$ cat src/rtl/prod_accum_pkg.sv
`default_nettype none
// ============================================================================
// Module      : prod_accum_pkg
// Description : Shared types and default sizing for the product accumulator.
// Revision    : 1.0 - initial release
// ============================================================================
package prod_accum_pkg;

    // Two-state group controller: collecting beats, or presenting a sum
    typedef enum logic [0:0] {
        ACCUM = 1'b0,
        HOLD  = 1'b1
    } state_t;

    localparam int PROD_W_DEF = 4;
    localparam int COUNT_DEF  = 4;
    localparam int ACC_W_DEF  = 8;

endpackage : prod_accum_pkg
`default_nettype wire

$ cat src/rtl/prod_accum_if.sv
`default_nettype none
// ============================================================================
// Module      : prod_accum_if
// Description : Input product stream and output sum stream of prod_accum.
//               master = surrounding logic, slave = the accumulator.
// Revision    : 1.0 - initial release
// ============================================================================
interface prod_accum_if #(
    parameter int PROD_W = prod_accum_pkg::PROD_W_DEF,
    parameter int ACC_W  = prod_accum_pkg::ACC_W_DEF
);
    logic              in_valid;
    logic              in_ready;
    logic [PROD_W-1:0] in_prod;
    logic              out_valid;
    logic              out_ready;
    logic [ACC_W-1:0]  out_sum;
    logic              out_ovf;

    modport master (
        output in_valid, in_prod, out_ready,
        input  in_ready, out_valid, out_sum, out_ovf
    );

    modport slave (
        input  in_valid, in_prod, out_ready,
        output in_ready, out_valid, out_sum, out_ovf
    );
endinterface : prod_accum_if
`default_nettype wire

$ cat src/rtl/prod_accum_add.sv
`default_nettype none
// ============================================================================
// Module      : prod_accum_add
// Description : Combinational accumulator adder, acc + zero-extended product,
//               with carry out of ACC_W. With PROD_ACCUM_SAT_EN defined the
//               sum clamps to all-ones on carry instead of wrapping.
// Revision    : 1.0 - initial release
// ============================================================================
module prod_accum_add
    import prod_accum_pkg::*;
#(
    parameter int PROD_W = PROD_W_DEF,
    parameter int ACC_W  = ACC_W_DEF
) (
    input  wire logic [ACC_W-1:0]  i_acc,
    input  wire logic [PROD_W-1:0] i_prod,
    output logic      [ACC_W-1:0]  o_sum,
    output logic                   o_carry
);

    logic [ACC_W:0] w_full;

    // Full-width add so the carry out of ACC_W is visible
    always_comb begin
        w_full  = {1'b0, i_acc} + {{(ACC_W+1-PROD_W){1'b0}}, i_prod};
        o_carry = w_full[ACC_W];
`ifdef PROD_ACCUM_SAT_EN
        // Clamp on carry; once at all-ones any nonzero add carries again,
        // so the clamp holds for the rest of the group
        o_sum   = w_full[ACC_W] ? {ACC_W{1'b1}} : w_full[ACC_W-1:0];
`else
        o_sum   = w_full[ACC_W-1:0];
`endif
    end

endmodule : prod_accum_add
`default_nettype wire

$ cat src/rtl/prod_accum.sv
`default_nettype none
// ============================================================================
// Module      : prod_accum
// Description : Sums COUNT consecutive products from the 2x2 multiplier and
//               presents each group sum on a valid/ready port. Optional
//               saturation instead of wrap under PROD_ACCUM_SAT_EN.
// Revision    : 1.0 - initial release
// ============================================================================
module prod_accum
    import prod_accum_pkg::*;
#(
    parameter int PROD_W = PROD_W_DEF,
    parameter int COUNT  = COUNT_DEF,
    parameter int ACC_W  = ACC_W_DEF
) (
    input  wire logic      clk,
    input  wire logic      rst,
    input  wire logic      clear,
    prod_accum_if.slave    bus
);

    localparam int CNT_W = (COUNT > 1) ? $clog2(COUNT) : 1;
    localparam logic [CNT_W-1:0] c_CNT_LAST = CNT_W'(COUNT - 1);

    state_t             r_state;
    logic [ACC_W-1:0]   r_acc;
    logic [CNT_W-1:0]   r_cnt;
    logic               r_ovf;
    logic               r_in_ready;
    logic               r_out_valid;
    logic [ACC_W-1:0]   r_out_sum;
    logic               r_out_ovf;

    logic [ACC_W-1:0]   w_sum;
    logic               w_carry;
    logic               w_accept;
    logic               w_ovf_next;

    prod_accum_add #(
        .PROD_W (PROD_W),
        .ACC_W  (ACC_W)
    ) u_add (
        .i_acc   (r_acc),
        .i_prod  (bus.in_prod),
        .o_sum   (w_sum),
        .o_carry (w_carry)
    );

    assign w_accept   = bus.in_valid && r_in_ready;
    assign w_ovf_next = r_ovf | w_carry;

    // Group controller: accumulate beats, latch the sum, wait for the sink
    always_ff @(posedge clk) begin
        if (rst) begin
            r_state     <= ACCUM;
            r_acc       <= '0;
            r_cnt       <= '0;
            r_ovf       <= 1'b0;
            r_in_ready  <= 1'b1;
            r_out_valid <= 1'b0;
            r_out_sum   <= '0;
            r_out_ovf   <= 1'b0;
        end else if (clear) begin
            // Abort wins over any accept or output handshake this cycle
            r_state     <= ACCUM;
            r_acc       <= '0;
            r_cnt       <= '0;
            r_ovf       <= 1'b0;
            r_in_ready  <= 1'b1;
            r_out_valid <= 1'b0;
        end else begin
            case (r_state)
                ACCUM: begin
                    if (w_accept) begin
                        r_acc <= w_sum;
                        r_ovf <= w_ovf_next;
                        if (r_cnt == c_CNT_LAST) begin
                            r_cnt       <= '0;
                            r_state     <= HOLD;
                            r_out_sum   <= w_sum;
                            r_out_ovf   <= w_ovf_next;
                            r_out_valid <= 1'b1;
                            r_in_ready  <= 1'b0;
                        end else begin
                            r_cnt <= r_cnt + 1'b1;
                        end
                    end
                end
                HOLD: begin
                    if (bus.out_ready) begin
                        r_state     <= ACCUM;
                        r_acc       <= '0;
                        r_ovf       <= 1'b0;
                        r_out_valid <= 1'b0;
                        r_in_ready  <= 1'b1;
                    end
                end
                default: begin
                    r_state <= ACCUM;
                end
            endcase
        end
    end

    assign bus.in_ready  = r_in_ready;
    assign bus.out_valid = r_out_valid;
    assign bus.out_sum   = r_out_sum;
    assign bus.out_ovf   = r_out_ovf;

endmodule : prod_accum
`default_nettype wire
$ cat src/flat_wrapper.sv
// flat-port wrapper written by rule: the top's interface ports become plain ports
module prod_accum_flat import prod_accum_pkg::*;
#(
    parameter int PROD_W = PROD_W_DEF,
    parameter int COUNT  = COUNT_DEF,
    parameter int ACC_W  = ACC_W_DEF
)
  (clk, rst, clear, bus_in_valid, bus_in_prod, bus_out_ready, bus_in_ready, bus_out_valid, bus_out_sum, bus_out_ovf);
  prod_accum_if #(.PROD_W(PROD_W), .ACC_W(ACC_W)) bus_i ();
  input  wire logic clk;
  input  wire logic rst;
  input  wire logic clear;
  input wire logic [$bits(bus_i.in_valid)-1:0] bus_in_valid;
  input wire logic [$bits(bus_i.in_prod)-1:0] bus_in_prod;
  input wire logic [$bits(bus_i.out_ready)-1:0] bus_out_ready;
  output wire logic [$bits(bus_i.in_ready)-1:0] bus_in_ready;
  output wire logic [$bits(bus_i.out_valid)-1:0] bus_out_valid;
  output wire logic [$bits(bus_i.out_sum)-1:0] bus_out_sum;
  output wire logic [$bits(bus_i.out_ovf)-1:0] bus_out_ovf;
  assign bus_i.in_valid = bus_in_valid;
  assign bus_i.in_prod = bus_in_prod;
  assign bus_i.out_ready = bus_out_ready;
  assign bus_in_ready = bus_i.in_ready;
  assign bus_out_valid = bus_i.out_valid;
  assign bus_out_sum = bus_i.out_sum;
  assign bus_out_ovf = bus_i.out_ovf;
  prod_accum #(.PROD_W(PROD_W), .COUNT(COUNT), .ACC_W(ACC_W)) u_core (.clk(clk), .rst(rst), .clear(clear), .bus(bus_i));
endmodule
$ cat config.mk
export PLATFORM = asap7
export DESIGN_NAME = prod_accum_flat
export DESIGN_NICKNAME = d
export VERILOG_FILES = /design/src/rtl/prod_accum_pkg.sv /design/src/rtl/prod_accum_if.sv /design/src/rtl/prod_accum_add.sv /design/src/rtl/prod_accum.sv /design/src/flat_wrapper.sv
export SDC_FILE = /design/constraint.sdc
export NUM_CORES = 1
export LEC_CHECK = 0
export BUFFER_PORTS_ARGS = -buffer_cell BUFx4_ASAP7_75t_R
export CORE_MARGIN = 1
export CORE_UTILIZATION = 55
export CORNER = BC
export DETAILED_ROUTE_END_ITERATION = 10
export PLACE_DENSITY = 0.77
export SLEW_MARGIN = 30
export SYNTH_ARGS = -nofsm -noshare
export SYNTH_HDL_FRONTEND = slang
export SYNTH_SLANG_ARGS = --single-unit
$ cat constraint.sdc
# times in ps, capacitances in fF
create_clock -name clk -period 635 [get_ports clk]
set_clock_uncertainty 10 [all_clocks]
set_input_delay 190.5 -clock clk [delete_from_list [all_inputs] [get_ports clk]]
set_output_delay 190.5 -clock clk [all_outputs]
set_load 5 [all_outputs]
$ cat asap7_excerpts/config.mk
# Excerpt of asap7/config.mk
# A value set with ?= is a default, which the design's own settings replace.
export DONT_USE_CELLS          = *x1p*_ASAP7* *xp*_ASAP7*
export DONT_USE_CELLS          += SDF* ICG*
export PLACE_DENSITY ?= 0.60
export MIN_ROUTING_LAYER       ?= M2
export MIN_CLK_ROUTING_LAYER   ?= M4
export MAX_ROUTING_LAYER       ?= M7
$ cat asap7_excerpts/tech.lef
# Excerpt of asap7/lef/asap7_tech_1x_201209.lef
LAYER M1
  TYPE ROUTING ;
  DIRECTION VERTICAL ;
  PITCH 0.036 ;
  WIDTH 0.018 ;
END M1
LAYER M2
  TYPE ROUTING ;
  DIRECTION HORIZONTAL ;
  WIDTH 0.018 ;
  PITCH 0.045 0.036 ;
END M2
LAYER M3
  TYPE ROUTING ;
  DIRECTION VERTICAL ;
  PITCH 0.036 ;
  WIDTH 0.018 ;
END M3
LAYER M4
  TYPE ROUTING ;
  DIRECTION HORIZONTAL ;
  PITCH 0.048 ;
  WIDTH 0.024 ;
END M4
LAYER M5
  TYPE ROUTING ;
  DIRECTION VERTICAL ;
  PITCH 0.048 ;
  WIDTH 0.024 ;
END M5
LAYER M6
  TYPE ROUTING ;
  DIRECTION HORIZONTAL ;
  PITCH 0.064 ;
  WIDTH 0.032 ;
END M6
LAYER M7
  TYPE ROUTING ;
  DIRECTION VERTICAL ;
  PITCH 0.064 ;
  WIDTH 0.032 ;
  TYPE ROUTING ;
  DIRECTION VERTICAL ;
END M7
# Excerpt of asap7/lef/asap7sc7p5t_28_R_1x_220121a.lef
SITE asap7sc7p5t
  CLASS CORE ;
  SIZE 0.054 BY 0.270 ;
END asap7sc7p5t
$ cat asap7_excerpts/setRC.tcl
# Excerpt of asap7/setRC.tcl
# kohm/um and fF/um, for estimates until the routed wires are extracted.
set_layer_rc -layer M2 -resistance 4.62311E-02 -capacitance 1.84542E-01
set_layer_rc -layer M3 -resistance 3.63251E-02 -capacitance 1.53955E-01
set_layer_rc -layer M4 -resistance 2.03083E-02 -capacitance 1.89434E-01
set_layer_rc -layer M5 -resistance 1.93005E-02 -capacitance 1.71593E-01
set_layer_rc -layer M6 -resistance 1.18619E-02 -capacitance 1.76146E-01
set_layer_rc -layer M7 -resistance 1.25311E-02 -capacitance 1.47030E-01
set_wire_rc -signal -resistance 3.23151E-02 -capacitance 1.73323E-01
set_wire_rc -clock -resistance 5.13971E-02 -capacitance 1.44549E-01
$ cat asap7_excerpts/cells.lib
/* Parts of the Liberty data used for synthesis and timing (excerpt, values as in the source).
   Cells: for some kinds of gate, the type with the most total area after synthesis of run 1. Some
   cells of the worst setup path after synthesis of run 1 are included. Delay tables are given for
   some arcs of that path. The other tables are samples, cut to their first index points. All files
   have the units and conditions of the first. Everything else is left out. */
/* asap7/lib/NLDM/asap7sc7p5t_INVBUF_RVT_FF_nldm_220122.lib.gz */
library (asap7sc7p5t_INVBUF_RVT_FF_nldm_211120) {
  delay_model : table_lookup;
  capacitive_load_unit (1,ff);
  leakage_power_unit : "1pW";
  time_unit : "1ps";
  voltage_unit : "1V";
  nom_temperature : 0;
  nom_voltage : 0.77;
  operating_conditions (PVT_0P77V_0C) {
    process : 1;
    temperature : 0;
    voltage : 0.77;
  }
  lu_table_template (delay_template_7x7_x1) {
    variable_1 : input_net_transition;
    variable_2 : total_output_net_capacitance;
  }
  cell (INVx1_ASAP7_75t_R) {
    area : 0.04374;
    leakage_power () {
      value : 32.6162;
    }
    pin (Y) {
      direction : output;
      function : "!A";
      max_capacitance : 46.08;
      timing () {
        related_pin : "A";
        timing_sense : negative_unate;
        timing_type : combinational;
        cell_fall (delay_template_7x7_x1) {
          index_1 ("5, 10, 20, 40, 80, 160, 320");
          index_2 ("0.72, 1.44, 2.88, 5.76, 11.52, 23.04, 46.08");
          values ( \
            "4.69356, 6.37879, 9.72935, 16.3992, 29.7051, 56.2699, 109.458", \
            "5.91043, 7.93671, 11.3697, 17.9746, 31.2557, 57.8164, 110.967", \
            "7.4414, 10.1602, 14.3589, 21.2492, 34.4354, 61.0358, 114.182", \
            "9.35102, 13.0167, 18.6943, 27.2499, 40.9069, 67.4718, 120.526", \
            "11.6061, 16.525, 24.021, 35.6269, 53.035, 80.1167, 133.667", \
            "14.0438, 20.6049, 30.6629, 45.8437, 69.4384, 104.651, 159.314", \
            "15.9662, 24.7547, 38.2493, 58.9832, 90.5531, 137.12, 207.424" \
          );
        }
      }
    }
    pin (A) {
      direction : input;
      capacitance : 0.683716;
      rise_capacitance : 0.683678;
      fall_capacitance : 0.683716;
    }
  }
}
/* asap7/lib/NLDM/asap7sc7p5t_OA_RVT_FF_nldm_211120.lib.gz */
library (asap7sc7p5t_OA_RVT_FF_nldm_211120) {
  power_lut_template (power_template_7x7_x1) {
    variable_1 : input_transition_time;
    variable_2 : total_output_net_capacitance;
  }
  cell (OA21x2_ASAP7_75t_R) {
    area : 0.10206;
    leakage_power () {
      value : 118.393;
    }
    pin (Y) {
      direction : output;
      function : "(A1 * B) + (A2 * B)";
      max_capacitance : 92.16;
      internal_power () {
        related_pin : "B";
        when : "(!A1 * A2)";
        rise_power (power_template_7x7_x1) {
          index_1 ("5, 10, 20");
          index_2 ("1.44, 2.88, 5.76");
          values ( \
            "0.2211, 0.231332, 0.242734", \
            "0.215092, 0.224645, 0.236653", \
            "0.210249, 0.217085, 0.221296" \
          );
        }
      }
    }
    pin (A1) {
      direction : input;
      capacitance : 0.618357;
      rise_capacitance : 0.61012;
      fall_capacitance : 0.618357;
    }
    pin (A2) {
      direction : input;
      capacitance : 0.64849;
      rise_capacitance : 0.64849;
      fall_capacitance : 0.648421;
    }
    pin (B) {
      direction : input;
      capacitance : 0.636321;
      rise_capacitance : 0.636321;
      fall_capacitance : 0.629252;
    }
  }
}
/* asap7/lib/NLDM/asap7sc7p5t_SIMPLE_RVT_FF_nldm_211120.lib.gz */
library (asap7sc7p5t_SIMPLE_RVT_FF_nldm_250407) {
  lu_table_template (delay_template_7x7) {
    variable_1 : input_net_transition;
    variable_2 : total_output_net_capacitance;
  }
  cell (AND2x2_ASAP7_75t_R) {
    area : 0.08748;
    pin (Y) {
      direction : output;
      function : "(A * B)";
      max_capacitance : 92.16;
      timing () {
        related_pin : "B";
        timing_sense : positive_unate;
        timing_type : combinational;
        cell_fall (delay_template_7x7) {
          index_1 ("5, 10, 20, 40, 80, 160, 320");
          index_2 ("1.44, 2.88, 5.76, 11.52, 23.04, 46.08, 92.16");
          values ( \
            "13.9294, 16.1726, 19.993, 26.9498, 40.448, 67.2566, 120.767", \
            "15.5715, 17.8149, 21.6388, 28.6146, 42.1023, 68.8939, 122.448", \
            "18.7696, 20.9977, 24.8384, 31.8057, 45.2973, 72.1149, 125.675", \
            "23.5796, 25.9486, 29.8863, 36.932, 50.426, 77.243, 130.764", \
            "30.38, 32.9329, 37.0757, 44.2087, 57.7727, 84.57, 138.107", \
            "40.1348, 43.0062, 47.404, 54.7516, 68.3536, 95.1079, 148.678", \
            "54.5025, 57.6843, 62.6229, 70.5026, 84.3015, 110.899, 164.382" \
          );
        }
      }
    }
    pin (A) {
      direction : input;
      capacitance : 0.565527;
      rise_capacitance : 0.565527;
      fall_capacitance : 0.554236;
    }
    pin (B) {
      direction : input;
      capacitance : 0.577011;
      rise_capacitance : 0.576139;
      fall_capacitance : 0.577011;
    }
  }
  cell (AND3x1_ASAP7_75t_R) {
    area : 0.08748;
    cell_leakage_power : 64.4823;
    leakage_power () {
      value : 64.4823;
    }
    pin (Y) {
      direction : output;
      function : "(A * B * C)";
      max_capacitance : 46.08;
    }
    pin (A) {
      direction : input;
      capacitance : 0.653322;
      rise_capacitance : 0.652422;
      fall_capacitance : 0.653322;
    }
    pin (B) {
      direction : input;
      capacitance : 0.612447;
      rise_capacitance : 0.612447;
      fall_capacitance : 0.601276;
    }
    pin (C) {
      direction : input;
      capacitance : 0.645417;
      rise_capacitance : 0.645417;
      fall_capacitance : 0.633478;
    }
  }
}
/* asap7/lib/NLDM/asap7sc7p5t_SEQ_RVT_FF_nldm_220123.lib */
library (asap7sc7p5t_SEQ_RVT_FF_nldm_220123) {
  power_lut_template (passive_power_template_7x1) {
    variable_1 : input_transition_time;
  }
  cell (DFFHQNx1_ASAP7_75t_R) {
    area : 0.2916;
    leakage_power () {
      value : 150.698;
    }
    pin (QN) {
      direction : output;
      function : "IQN";
      max_capacitance : 46.08;
    }
    pin (CLK) {
      direction : input;
      capacitance : 0.52201;
      rise_capacitance : 0.517449;
      fall_capacitance : 0.52201;
      internal_power () {
        when : "(!D * !QN)";
        fall_power (passive_power_template_7x1) {
          index_1 ("5, 10");
          values ( \
            "0.729938, 0.724046" \
          );
        }
      }
    }
    pin (D) {
      direction : input;
      capacitance : 0.62135;
      rise_capacitance : 0.62135;
      fall_capacitance : 0.619256;
    }
    ff (IQN,IQNN) {
      clocked_on : "CLK";
      next_state : "!D";
    }
  }
}
Cells and area after synthesis of run 1, for the excerpt's cell types
{"cell_type": "DFFHQNx1", "n": 23, "total_area_um2": 6.707}
{"cell_type": "OA21x2", "n": 12, "total_area_um2": 1.225}
{"cell_type": "INVx1", "n": 26, "total_area_um2": 1.137}
{"cell_type": "AND3x1", "n": 10, "total_area_um2": 0.875}
{"cell_type": "AND2x2", "n": 9, "total_area_um2": 0.787}
{"cell_type": "types not in the excerpt (29)", "n": 97, "total_area_um2": 10.789}
{"cell_type": "all cells", "n": 177, "total_area_um2": 21.520}

Cell delays on the worst setup path before layout of run 1
No wires, ideal clock.
{"block": "synth_launch", "path_type": "input -> register", "port_arrival_ps": 190.5}
{"cell_type": "AND2x2", "pins": "B to Y", "edge_in_out": "fall to fall", "input_transition_ps": 0.0, "output_load_fF": 1.65, "cell_delay_ps": 12.6}
{"cell_type": "FAx1", "pins": "CI to CON", "edge_in_out": "fall to rise", "input_transition_ps": 7.8, "output_load_fF": 2.77, "cell_delay_ps": 25.2}
{"cell_type": "INVx1", "pins": "A to Y", "edge_in_out": "rise to fall", "input_transition_ps": 46.9, "output_load_fF": 1.08, "cell_delay_ps": 11.7}
{"cell_type": "MAJx2", "pins": "C to Y", "edge_in_out": "fall to fall", "input_transition_ps": 14.9, "output_load_fF": 1.08, "cell_delay_ps": 21.4}
{"cell_type": "MAJx2", "pins": "C to Y", "edge_in_out": "fall to fall", "input_transition_ps": 8.0, "output_load_fF": 5.32, "cell_delay_ps": 26.4}
{"cell_type": "AND5x1", "pins": "D to Y", "edge_in_out": "fall to fall", "input_transition_ps": 18.3, "output_load_fF": 0.61, "cell_delay_ps": 20.7}
{"cell_type": "OR3x2", "pins": "B to Y", "edge_in_out": "fall to fall", "input_transition_ps": 6.6, "output_load_fF": 0.62, "cell_delay_ps": 22.6}
{"block": "synth_capture", "t_arrival_ps": 331.1, "required_ps": 616.2, "path_slack_ps": 285.1}

==> metrics.md, run 1 <==
| Metric | Value |
|---|---|
| Pwr dens | `roughly 4000 nW/um^2` |
| Die width | `8.26 um` |
| Placed cell area | `24.0 sq um` |
| Final Power | `a little under 0.0001 W` |
| Fillers | `226` |
| First-pass GRT wire length | `approximately 640 um` |
| Post-synth cell types | `34` |
| Congestion Overflow GR | `0` |
| Fraction of layout cells with a size suffix above 1 | `0.415` |
| Worst-Skew Late Latency | `36 ps` |
| CTS root buf | `BUFx2` |
| GRT M3 Usage | `0.150` |
| Number of synthesis warnings | `1` |
| Post-CTS Resized | `0` |
| Io pins | `20` |
| Fmax | `around 3.0 GHz` |
| HP Class | `reg -> reg` |
| Clk pin slew, worst setup/hold paths | `around 30 ps` |
| CP max FO | `7` |
| FF+latch count, synth | `23` |
| DRC viols | `0` |
| Most used cell, CP | `MAJx2` |
| Top cell type's share of synthesized area | `0.312` |
| Grt M2 use | `0.159` |
| Number of vias per cell | `6.62` |
| Worst vdd ir | `1270 uV` |
| Area contributors post-synth | `DFFHQNx1 31%, OA21x2 5.7%, INVx1 5.3%` |
| Vias in the first global route | `1505` |
| Area Overhead vs Synth | `13.1%` |
| Vias | `approximately 1.6k` |
| R2R setup slack | `410 ps` |
| CP bufs+invs | `2` |
| Fraction of registers with async set/reset | `0` |
| Routing usage on M4 | `0.0178` |
| Setup TNS | `0 ps` |
| Worst-margin pin slew | `approximately 75 ps` |
| Drt pass-1 iters | `4` |
| Setup crit start kind | `primary input` |
| Die ar. | `between 60 and 70 sq um` |
| Leakage | `16.4 nW` |
| CP Data Required Time | `651 ps` |
| Crit share post-route | `0.528` |
| Placed Instances | `about 230` |
| Core Box Area | `between 30 and 40 sq um` |
| H-tree levels | `1` |
| Drt first-iter violations | `28` |
| Port Buf Inserts | `19` |
| CP endpoint kind | `register` |
| Cell taking the most area after synthesis | `DFFHQNx1` |
| Largest net degree at the start of global routing | `15` |
| DP Wirelength | `about 290 um` |
| Worst-path cell chain | `BUFx4 > AND2x2 > FAx1 > INVx1 > MAJx2 > MAJx2 > OA211x2 > NOR3x1` |
| Crit path DAT | `between 300 and 400 ps` |
| Non-filler cells, final | `237` |
| Routed wire per std cell | `around 1.6 um` |
| Syn Inst Count | `~180` |
| GPL Wtd Cong | `approximately 0.50` |
| Max Cap Violations | `0` |
| # Post-CTS Setup Buffers | `0` |
| Worst slew margin | `0.767` |
| Post-route cell area | `24.3 sq um` |
| Tot GR Track Use | `0.0724` |
| Clk buf depth | `2` |
| Final hold vios | `0` |
| Final core occ | `0.660` |
| Max Slew Vio Count | `0` |
| Syn nets | `approximately 190` |
| Critical Path Max Stage Delay | `around 27 ps` |
| Cell Area, Synth | `roughly 22 sq um` |
| Crit path max-delay family | `adder cells` |
| Total CTS buffers | `3` |
| Synth top cells by count | `26 x INVx1, 23 x DFFHQNx1, 12 x OA21x2` |
| Ys flop type | `DFFHQNx1` |
| ANT nets after route | `0` |
| Status | `finished, final reports clean` |
| CTS tree | `built` |
| Crit path time final | `335 ps` |
| Kind of critical path | `in -> reg` |
| Most Crowded Layer GR | `M2` |
| Final WL | `approximately 380 um` |
| Initial core utilization | `0.583` |
| CTS Hold Bufs | `0` |
| Row count | `22` |
| Endpoints failing setup | `0` |
| Diode count | `0` |
| Syn_area_per_cell | `around 0.12 sq um` |
| Slowest-stage cell, CP | `MAJx2` |
| Cell with the most instances after synthesis | `INVx1` |
| Die Height | `approximately 8.3 um` |
| RSZ-0062 raised after global routing | `false` |
| CTS Sinks | `23` |
| Nets@finish | `slightly above 200` |
| Register area share after synthesis | `0.312` |
## power breakdown
part	switching, W	internal [W]	leakage (nW)
logic	0.00000832	0.00000705	12.5
clock network	0.0000172	0.00000847	0.174
registers	0.000000797	0.0000550	3.75
total	0.0000264	0.0000705	16.4
## flip-flops by register name, summed over array words and instances, names as in the netlist
register / cells
u_core.r_acc: 8
u_core.r_state: 1
u_core.bus.out_sum: 8
u_core.bus.out_ovf: 1
u_core.r_cnt: 2
u_core.bus.in_ready: 1
u_core.bus.out_valid: 1
u_core.r_ovf: 1
## cell type report
cell class,count,area (sq um),share of cell area
Clock buffer,4,0.292,0.0120
Inverter,29,1.31,0.0539
Multi-Input combinational cell,118,12.8,0.526
Sequential cell,23,6.71,0.276
Tap cell,44,1.28,0.0527
Timing Repair Buffer,19,1.94,0.0797
## through the flow
stage	hold WS [ps]	worst slack (ps)
final	28.5	300
after global routing	30.8	295
after CTS	28.4	300
after detailed placement	27.3	256
after global placement	26.2	260
after floorplan	25.2	285
## final timing paths
path | startpoint | end | cells after the start
worst min-delay path | u_core.bus.out_valid$_SDFFE_PP0P_ | u_core.bus.out_valid$_SDFFE_PP0P_ | 1
worst min register to register | u_core.bus.out_valid$_SDFFE_PP0P_ | u_core.bus.out_valid$_SDFFE_PP0P_ | 1
worst max register to register | u_core.r_acc[0]$_SDFFE_PP0P_ | u_core.bus.out_sum[6]$_SDFFE_PP0P_ | 8
worst max-delay path | bus_in_prod[0] | u_core.r_acc[4]$_SDFFE_PP0P_ | 8
## per-layer routing
metal,wire length [um],vias up
M1,-,636
M2,143,837
M3,189,79
M4,31,16
M5,10,0
M6,0,0
M7,0,-
## cell families (layout without fill, tap and decap cells)
family | after synthesis | count (layout) | share of synthesized area
AOI/OAI and AO/OA | 40 | 40 | 0.222
xor gates and xnor gates | 6 | 6 | 0.0447
adders and majority gates | 5 | 5 | 0.0339
buffers and inverters | 36 | 52 | 0.0935
DFF | 23 | 23 | 0.312
and+or+nand+nor | 67 | 67 | 0.295
## cell usage in the layout, fill, tap and decap left out, drive strengths merged, types with 3 or more instances in the layout
cell type / instances
INV: 29
DFFHQN: 23
BUF: 23
OA21: 12
OR3: 12
NOR2: 10
AND3: 10
AND2: 9
OA211: 8
OR2: 8
AOI21: 6
NAND2: 5
XNOR2: 5
AO21: 5
MAJ: 4
AND4: 4
AND5: 3
Power figures use the tool's default switching activity.
==> inputs of run 2 (changes only) <==
--- a/config.mk
+++ b/config.mk
@@ -7,7 +7,7 @@
 export LEC_CHECK = 0
 export BUFFER_PORTS_ARGS = -buffer_cell BUFx4_ASAP7_75t_R
 export CORE_MARGIN = 1
-export CORE_UTILIZATION = 55
+export CORE_UTILIZATION = 52
 export CORNER = BC
 export DETAILED_ROUTE_END_ITERATION = 10
 export PLACE_DENSITY = 0.77
==> constraint.sdc (replaced) <==
# times in ps, capacitances in fF
create_clock -name clk -period 300 [get_ports clk]
set_clock_uncertainty 10 [all_clocks]
set_input_delay 90 -clock clk [delete_from_list [all_inputs] [get_ports clk]]
set_output_delay 90 -clock clk [all_outputs]
set_load 5 [all_outputs]
==> run 2 against run 1 <==
Design area is 0.24% higher; clock power is 110% higher; routed wire length is 1.3% lower.
==> metrics.md, run 2 (synthesized netlist as in run 1, its figures left out) <==
| Metric | Value |
|---|---|
| Status | `finished, final reports clean` |
| Part of the power in registers | `0.578` |
| Final core occ | `0.616` |
| GPL Wtd Cong | `0.480` |
| Total CTS buffers | `3` |
| RSZ-0062 raised after global routing | `false` |
| Clk buf depth | `2` |
| Kind of critical path | `in -> reg` |
| Row count | `23` |
| Clk pin slew, worst setup/hold paths | `28 ps` |
| Die width | `between 8 and 9 um` |
| Combinational cell fraction of total power | `0.159` |
| Place WS | `22.8 ps` |
| Diode count | `0` |
| Vias | `approximately 1.6k` |
| Clk pwr share | `0.263` |
| Crit path DAT | `between 200 and 300 ps` |
| H-tree levels | `1` |
| Setup ws final | `between 60 and 70 ps` |
| Commonest non-fill, non-tap cell in the layout | `INVx1` |
| # Post-CTS Setup Buffers | `0` |
| Pwr dens | `around 8400 nW/um^2` |
| CTS Sinks | `23` |
| CTS tree | `built` |
| Initial core utilization | `0.544` |
| Largest net degree at the start of global routing | `15` |
| Setup crit start kind | `primary input` |
| CP max FO | `7` |
| Fillers | `between 200 and 250` |
| Congestion Overflow GR | `0` |
| Die ar. | `around 71 sq um` |
| CTS root buf | `BUFx2` |
| Io pins | `20` |
| CP endpoint kind | `register` |
| CP Data Required Time | `about 320 ps` |
| Final WL | `between 300 and 400 um` |
| ANT nets after route | `0` |
| DP Wirelength | `roughly 280 um` |
| Leakage | `16.4 nW` |
| Tot GR Track Use | `0.0691` |
| Endpoints failing setup | `0` |
| Fmax | `around 4.3 GHz` |
| Drt first-iter violations | `18` |
| Final hold vios | `0` |
| Worst-Skew Late Latency | `36 ps` |
| Core Box Area | `between 30 and 40 sq um` |
| Port Buf Inserts | `19` |
| Drt pass-1 iters | `2` |
| Nets@finish | `approximately 200` |
| Switch Pwr | `around 0.000055 W` |
| DRC viols | `0` |
| First-pass GRT wire length | `628 um` |
| Commonest cells after routing, fill and taps aside | `26 x INVx1, 23 x DFFHQNx1, 19 x BUFx4, 12 x OA21x2` |
| Die Height | `around 8.4 um` |
| Max Slew Vio Count | `0` |
| Area Overhead vs Synth | `13.3%` |
| Setup TNS | `0 ps` |
| Hold slack | `approximately 28 ps` |
| Routed wire per std cell | `about 1.5 um` |
| Crit share post-route | `0.780` |
| Worst slew margin | `0.764` |
| Worst-margin pin slew | `roughly 76 ps` |
| Vias in the first global route | `around 1.5k` |
| Number of vias per cell | `approximately 6.6` |
| Crit path time final | `~230 ps` |
| CTS Hold Bufs | `0` |
| Internal | `approximately 0.00015 W` |
| HP Class | `reg -> reg` |
| Max Cap Violations | `0` |
| Fraction of layout cells with a size suffix above 1 | `0.415` |
| Post-CTS Resized | `0` |
| R2R setup slack | `75 ps` |
| Worst vdd ir | `about 2700 uV` |
| Sw Ratio | `0.269` |
## run 2: area by class of cell
type | instances | area [sq um] | share of cell area
well taps | 46 | 1.34 | 0.0550
repair buffers | 19 | 1.94 | 0.0795
clock buffers | 4 | 0.292 | 0.0120
inverters | 29 | 1.31 | 0.0538
multi-input cells | 118 | 12.8 | 0.525
flip-flops and latches | 23 | 6.71 | 0.275
## run 2: worst max-delay path, cell delays in order
cell	delay (ps)
BUFx4	18
AND2x2	16
FAx1	27
INVx1	12
MAJx2	22
MAJx2	27
OA211x2	27
NOR3x1	10
## run 2: stage by stage
step	cells	total power [W]	area, sq um
3_5_place_dp	235	0.000155	24.1
2_1_floorplan	177	0.000149	21.5
4_1_cts	239	0.000205	24.4
6_report	239	0.000204	24.4
5_1_grt	239	0.000209	24.4
3_3_place_gp	235	0.000155	24.1
## run 2: worst paths after layout
| path | depth (start not counted) | start | endpoint |
|---|---|---|---|
| max | 8 | bus_in_prod[0] | u_core.r_acc[4]$_SDFFE_PP0P_ |
| max reg2reg | 8 | u_core.r_acc[0]$_SDFFE_PP0P_ | u_core.r_acc[4]$_SDFFE_PP0P_ |
| min reg2reg | 1 | u_core.bus.out_valid$_SDFFE_PP0P_ | u_core.bus.out_valid$_SDFFE_PP0P_ |
| min | 1 | u_core.bus.out_valid$_SDFFE_PP0P_ | u_core.bus.out_valid$_SDFFE_PP0P_ |
## run 2: power groups by stage
stage | Combinational, W | Clock, W | Sequential [W]
floorplan | 0.0000264 | 0 | 0.000123
global placement | 0.0000319 | 0 | 0.000123
detailed placement | 0.0000323 | 0 | 0.000123
CTS | 0.0000324 | 0.0000541 | 0.000118
global route | 0.0000338 | 0.0000573 | 0.000118
finish | 0.0000324 | 0.0000536 | 0.000118
## run 2: layer usage
layer	routed length, um	up-vias	GRT usage
M1	-	636	-
M2	150	860	0.143
M3	181	56	0.146
M4	23	15	0.0204
M5	16	0	0.0265
M6	0	0	0
M7	0	-	0
==> inputs of run 3 (changes only) <==
--- a/config.mk
+++ b/config.mk
@@ -7,7 +7,7 @@
 export LEC_CHECK = 0
 export BUFFER_PORTS_ARGS = -buffer_cell BUFx4_ASAP7_75t_R
 export CORE_MARGIN = 1
-export CORE_UTILIZATION = 52
+export CORE_UTILIZATION = 55
 export CORNER = BC
 export DETAILED_ROUTE_END_ITERATION = 10
 export PLACE_DENSITY = 0.77
==> constraint.sdc (replaced) <==
# times in ps, capacitances in fF
create_clock -name clk -period 240 [get_ports clk]
set_clock_uncertainty 10 [all_clocks]
set_input_delay 72 -clock clk [delete_from_list [all_inputs] [get_ports clk]]
set_output_delay 72 -clock clk [all_outputs]
set_load 5 [all_outputs]
==> run 3 against run 2 <==
Total power rose by 26%; first-iteration DRC count rose by 5.6%; design area rose by 2.6%; critical path depth did not move; combinational power rose by 33%; sequential power rose by 25%; worst setup slack got worse by 36 ps; routed wire length fell by 0.27%; sequential cell count did not move; sequential share of layout area fell by 0.70 points; global-route usage rose by 0.43 points; core utilization rose by 6.2 points; critical path type unchanged; highest routed layer unchanged.
==> metrics.md, run 3 (synthesized netlist as in run 1, its figures left out) <==
| Metric | Value |
|---|---|
| Status | `finished, final reports clean` |
| Final WL | `roughly 370 um` |
| CP bufs+invs | `2` |
| RSZ-0062 raised after global routing | `false` |
| Clk pin slew, worst setup/hold paths | `29 ps` |
| Tot GR Track Use | `0.0733` |
| Grt M2 use | `0.156` |
| CP max FO | `6` |
| Reg2reg path depth | `9` |
| Post-CTS Resized | `0` |
| Setup crit start kind | `primary input` |
| Setup TNS | `0 ps` |
| H-tree levels | `1` |
| Largest net degree at the start of global routing | `13` |
| DRC viols | `0` |
| Final hold vios | `0` |
| CTS tree | `built` |
| Die width | `8.26 um` |
| Area Overhead vs Synth | `16.3%` |
| GRT M3 Usage | `0.156` |
| Crit path max-delay family | `adder cells` |
| Routing usage on M4 | `0.0166` |
| Most used cell, CP | `MAJx2` |
| Nets@finish | `~210` |
| ANT nets after route | `0` |
| HP Class | `reg -> reg` |
| GPL Wtd Cong | `approximately 0.50` |
| Die ar. | `between 60 and 70 sq um` |
| Drt pass-1 iters | `4` |
| Crit path DAT | `226 ps` |
| Crit share post-route | `0.876` |
| Placed Instances | `around 240` |
| Hold slack | `about 28 ps` |
| Pwr dens | `approximately 10000 nW/um^2` |
| Fraction of layout cells with a size suffix above 1 | `0.438` |
| Max Slew Vio Count | `0` |
| Leakage | `around 17 nW` |
| Die Height | `between 8 and 9 um` |
| Drt first-iter violations | `19` |
| Kind of critical path | `in -> reg` |
| Slowest-stage cell, CP | `FAx1` |
| Vias in the first global route | `about 1.5k` |
| Non-filler cells, final | `between 200 and 250` |
| Worst-Skew Late Latency | `about 37 ps` |
| CTS root buf | `BUFx2` |
| Io pins | `20` |
| CP endpoint kind | `register` |
| Vias | `approximately 1.6k` |
| Port Buf Inserts | `19` |
| CTS Sinks | `23` |
| Clk buf depth | `2` |
| Total CTS buffers | `3` |
| Routed wire per std cell | `1.51 um` |
| DP Wirelength | `292 um` |
| Hold Path Depth | `1` |
| CP Data Required Time | `about 260 ps` |
| Worst slew margin | `0.809` |
| Row count | `22` |
| WP depth | `8` |
| Fillers | `200` |
| Most Crowded Layer GR | `M2` |
| Fmax | `~4.8 GHz` |
| Congestion Overflow GR | `0` |
| First-pass GRT wire length | `between 600 and 700 um` |
| Number of vias per cell | `roughly 6.4` |
| Worst-margin pin slew | `~61 ps` |
| Worst-path cell chain | `BUFx4 > AND2x2 > FAx1 > INVx1 > MAJx2 > MAJx2 > OA211x2 > NOR3x1` |
| Core Box Area | `between 30 and 40 sq um` |
| Initial core utilization | `0.583` |
| Diode count | `0` |
| CTS Hold Bufs | `0` |
| Endpoints failing setup | `0` |
| Critical Path Max Stage Delay | `27 ps` |
| Commonest cells after routing, fill and taps aside | `26 x INVx1, 23 x DFFHQNx1, 19 x BUFx4, 12 x OA21x2` |
| Crit path time final | `around 210 ps` |
| Worst vdd ir | `2930 uV` |
| Commonest non-fill, non-tap cell in the layout | `INVx1` |
| Max Cap Violations | `0` |
| # Post-CTS Setup Buffers | `0` |
## run 3: cell types whose count changed in the layout (fill, tap and decap cells not counted), sizes merged
cell | previous run | this run
BUF | 23 | 31
## run 3: metal layers
layer  up-vias  routed length (um)
M1         652                   -
M2         825                 142
M3          63                 188
M4          17                  26
M5           0                  11
M6           0                   0
M7           -                   0
## run 3: worst reg2reg max path, delay by kind of cell, from the launching register on
family / cells / stage delay, ps
AOI/OAI and AO/OA: 1 / 8
DFF: 1 / 43
adders and majority gates: 3 / 74
and+or+nand+nor: 2 / 30
buffers and inverters: 3 / 39
## run 3: area by class of cell
cell class              count  area, sq um  share of cell area
clock buffers               4        0.292              0.0116
inverters                  29         1.31              0.0524
multi-input cells         118         12.8               0.511
flip-flops and latches     23         6.71               0.268
well taps                  44         1.28              0.0513
repair buffers             27         2.64               0.105
## run 3: final timing paths
path,to,start,slack [ps]
setup / recovery,u_core.r_acc[4]$_SDFFE_PP0P_,bus_in_prod[0],30
setup reg to reg,u_core.bus.out_sum[6]$_SDFFE_PP0P_,u_core.r_acc[0]$_SDFFE_PP0P_,30
hold / removal,u_core.bus.out_valid$_SDFFE_PP0P_,u_core.bus.out_valid$_SDFFE_PP0P_,28
hold reg to reg,u_core.bus.out_valid$_SDFFE_PP0P_,u_core.bus.out_valid$_SDFFE_PP0P_,28
## run 3: stage by stage
step	util	worst slack (ps)	cell area, sq um	power (W)
final	0.679	29.6	25.0	0.000258
after global routing	0.679	22.8	25.0	0.000264
after CTS	0.679	30.3	25.0	0.000259
after detailed placement	0.671	-13.1	24.7	0.000196
after global placement	0.671	-10.5	24.7	0.000196
after floorplan	-	8.60	21.5	0.000186
## run 3: where the power goes
group / internal, W / switching (W)
logic: 0.0000205 / 0.0000226
clock network: 0.0000224 / 0.0000450
registers: 0.000146 / 0.00000191
total: 0.000188 / 0.0000694
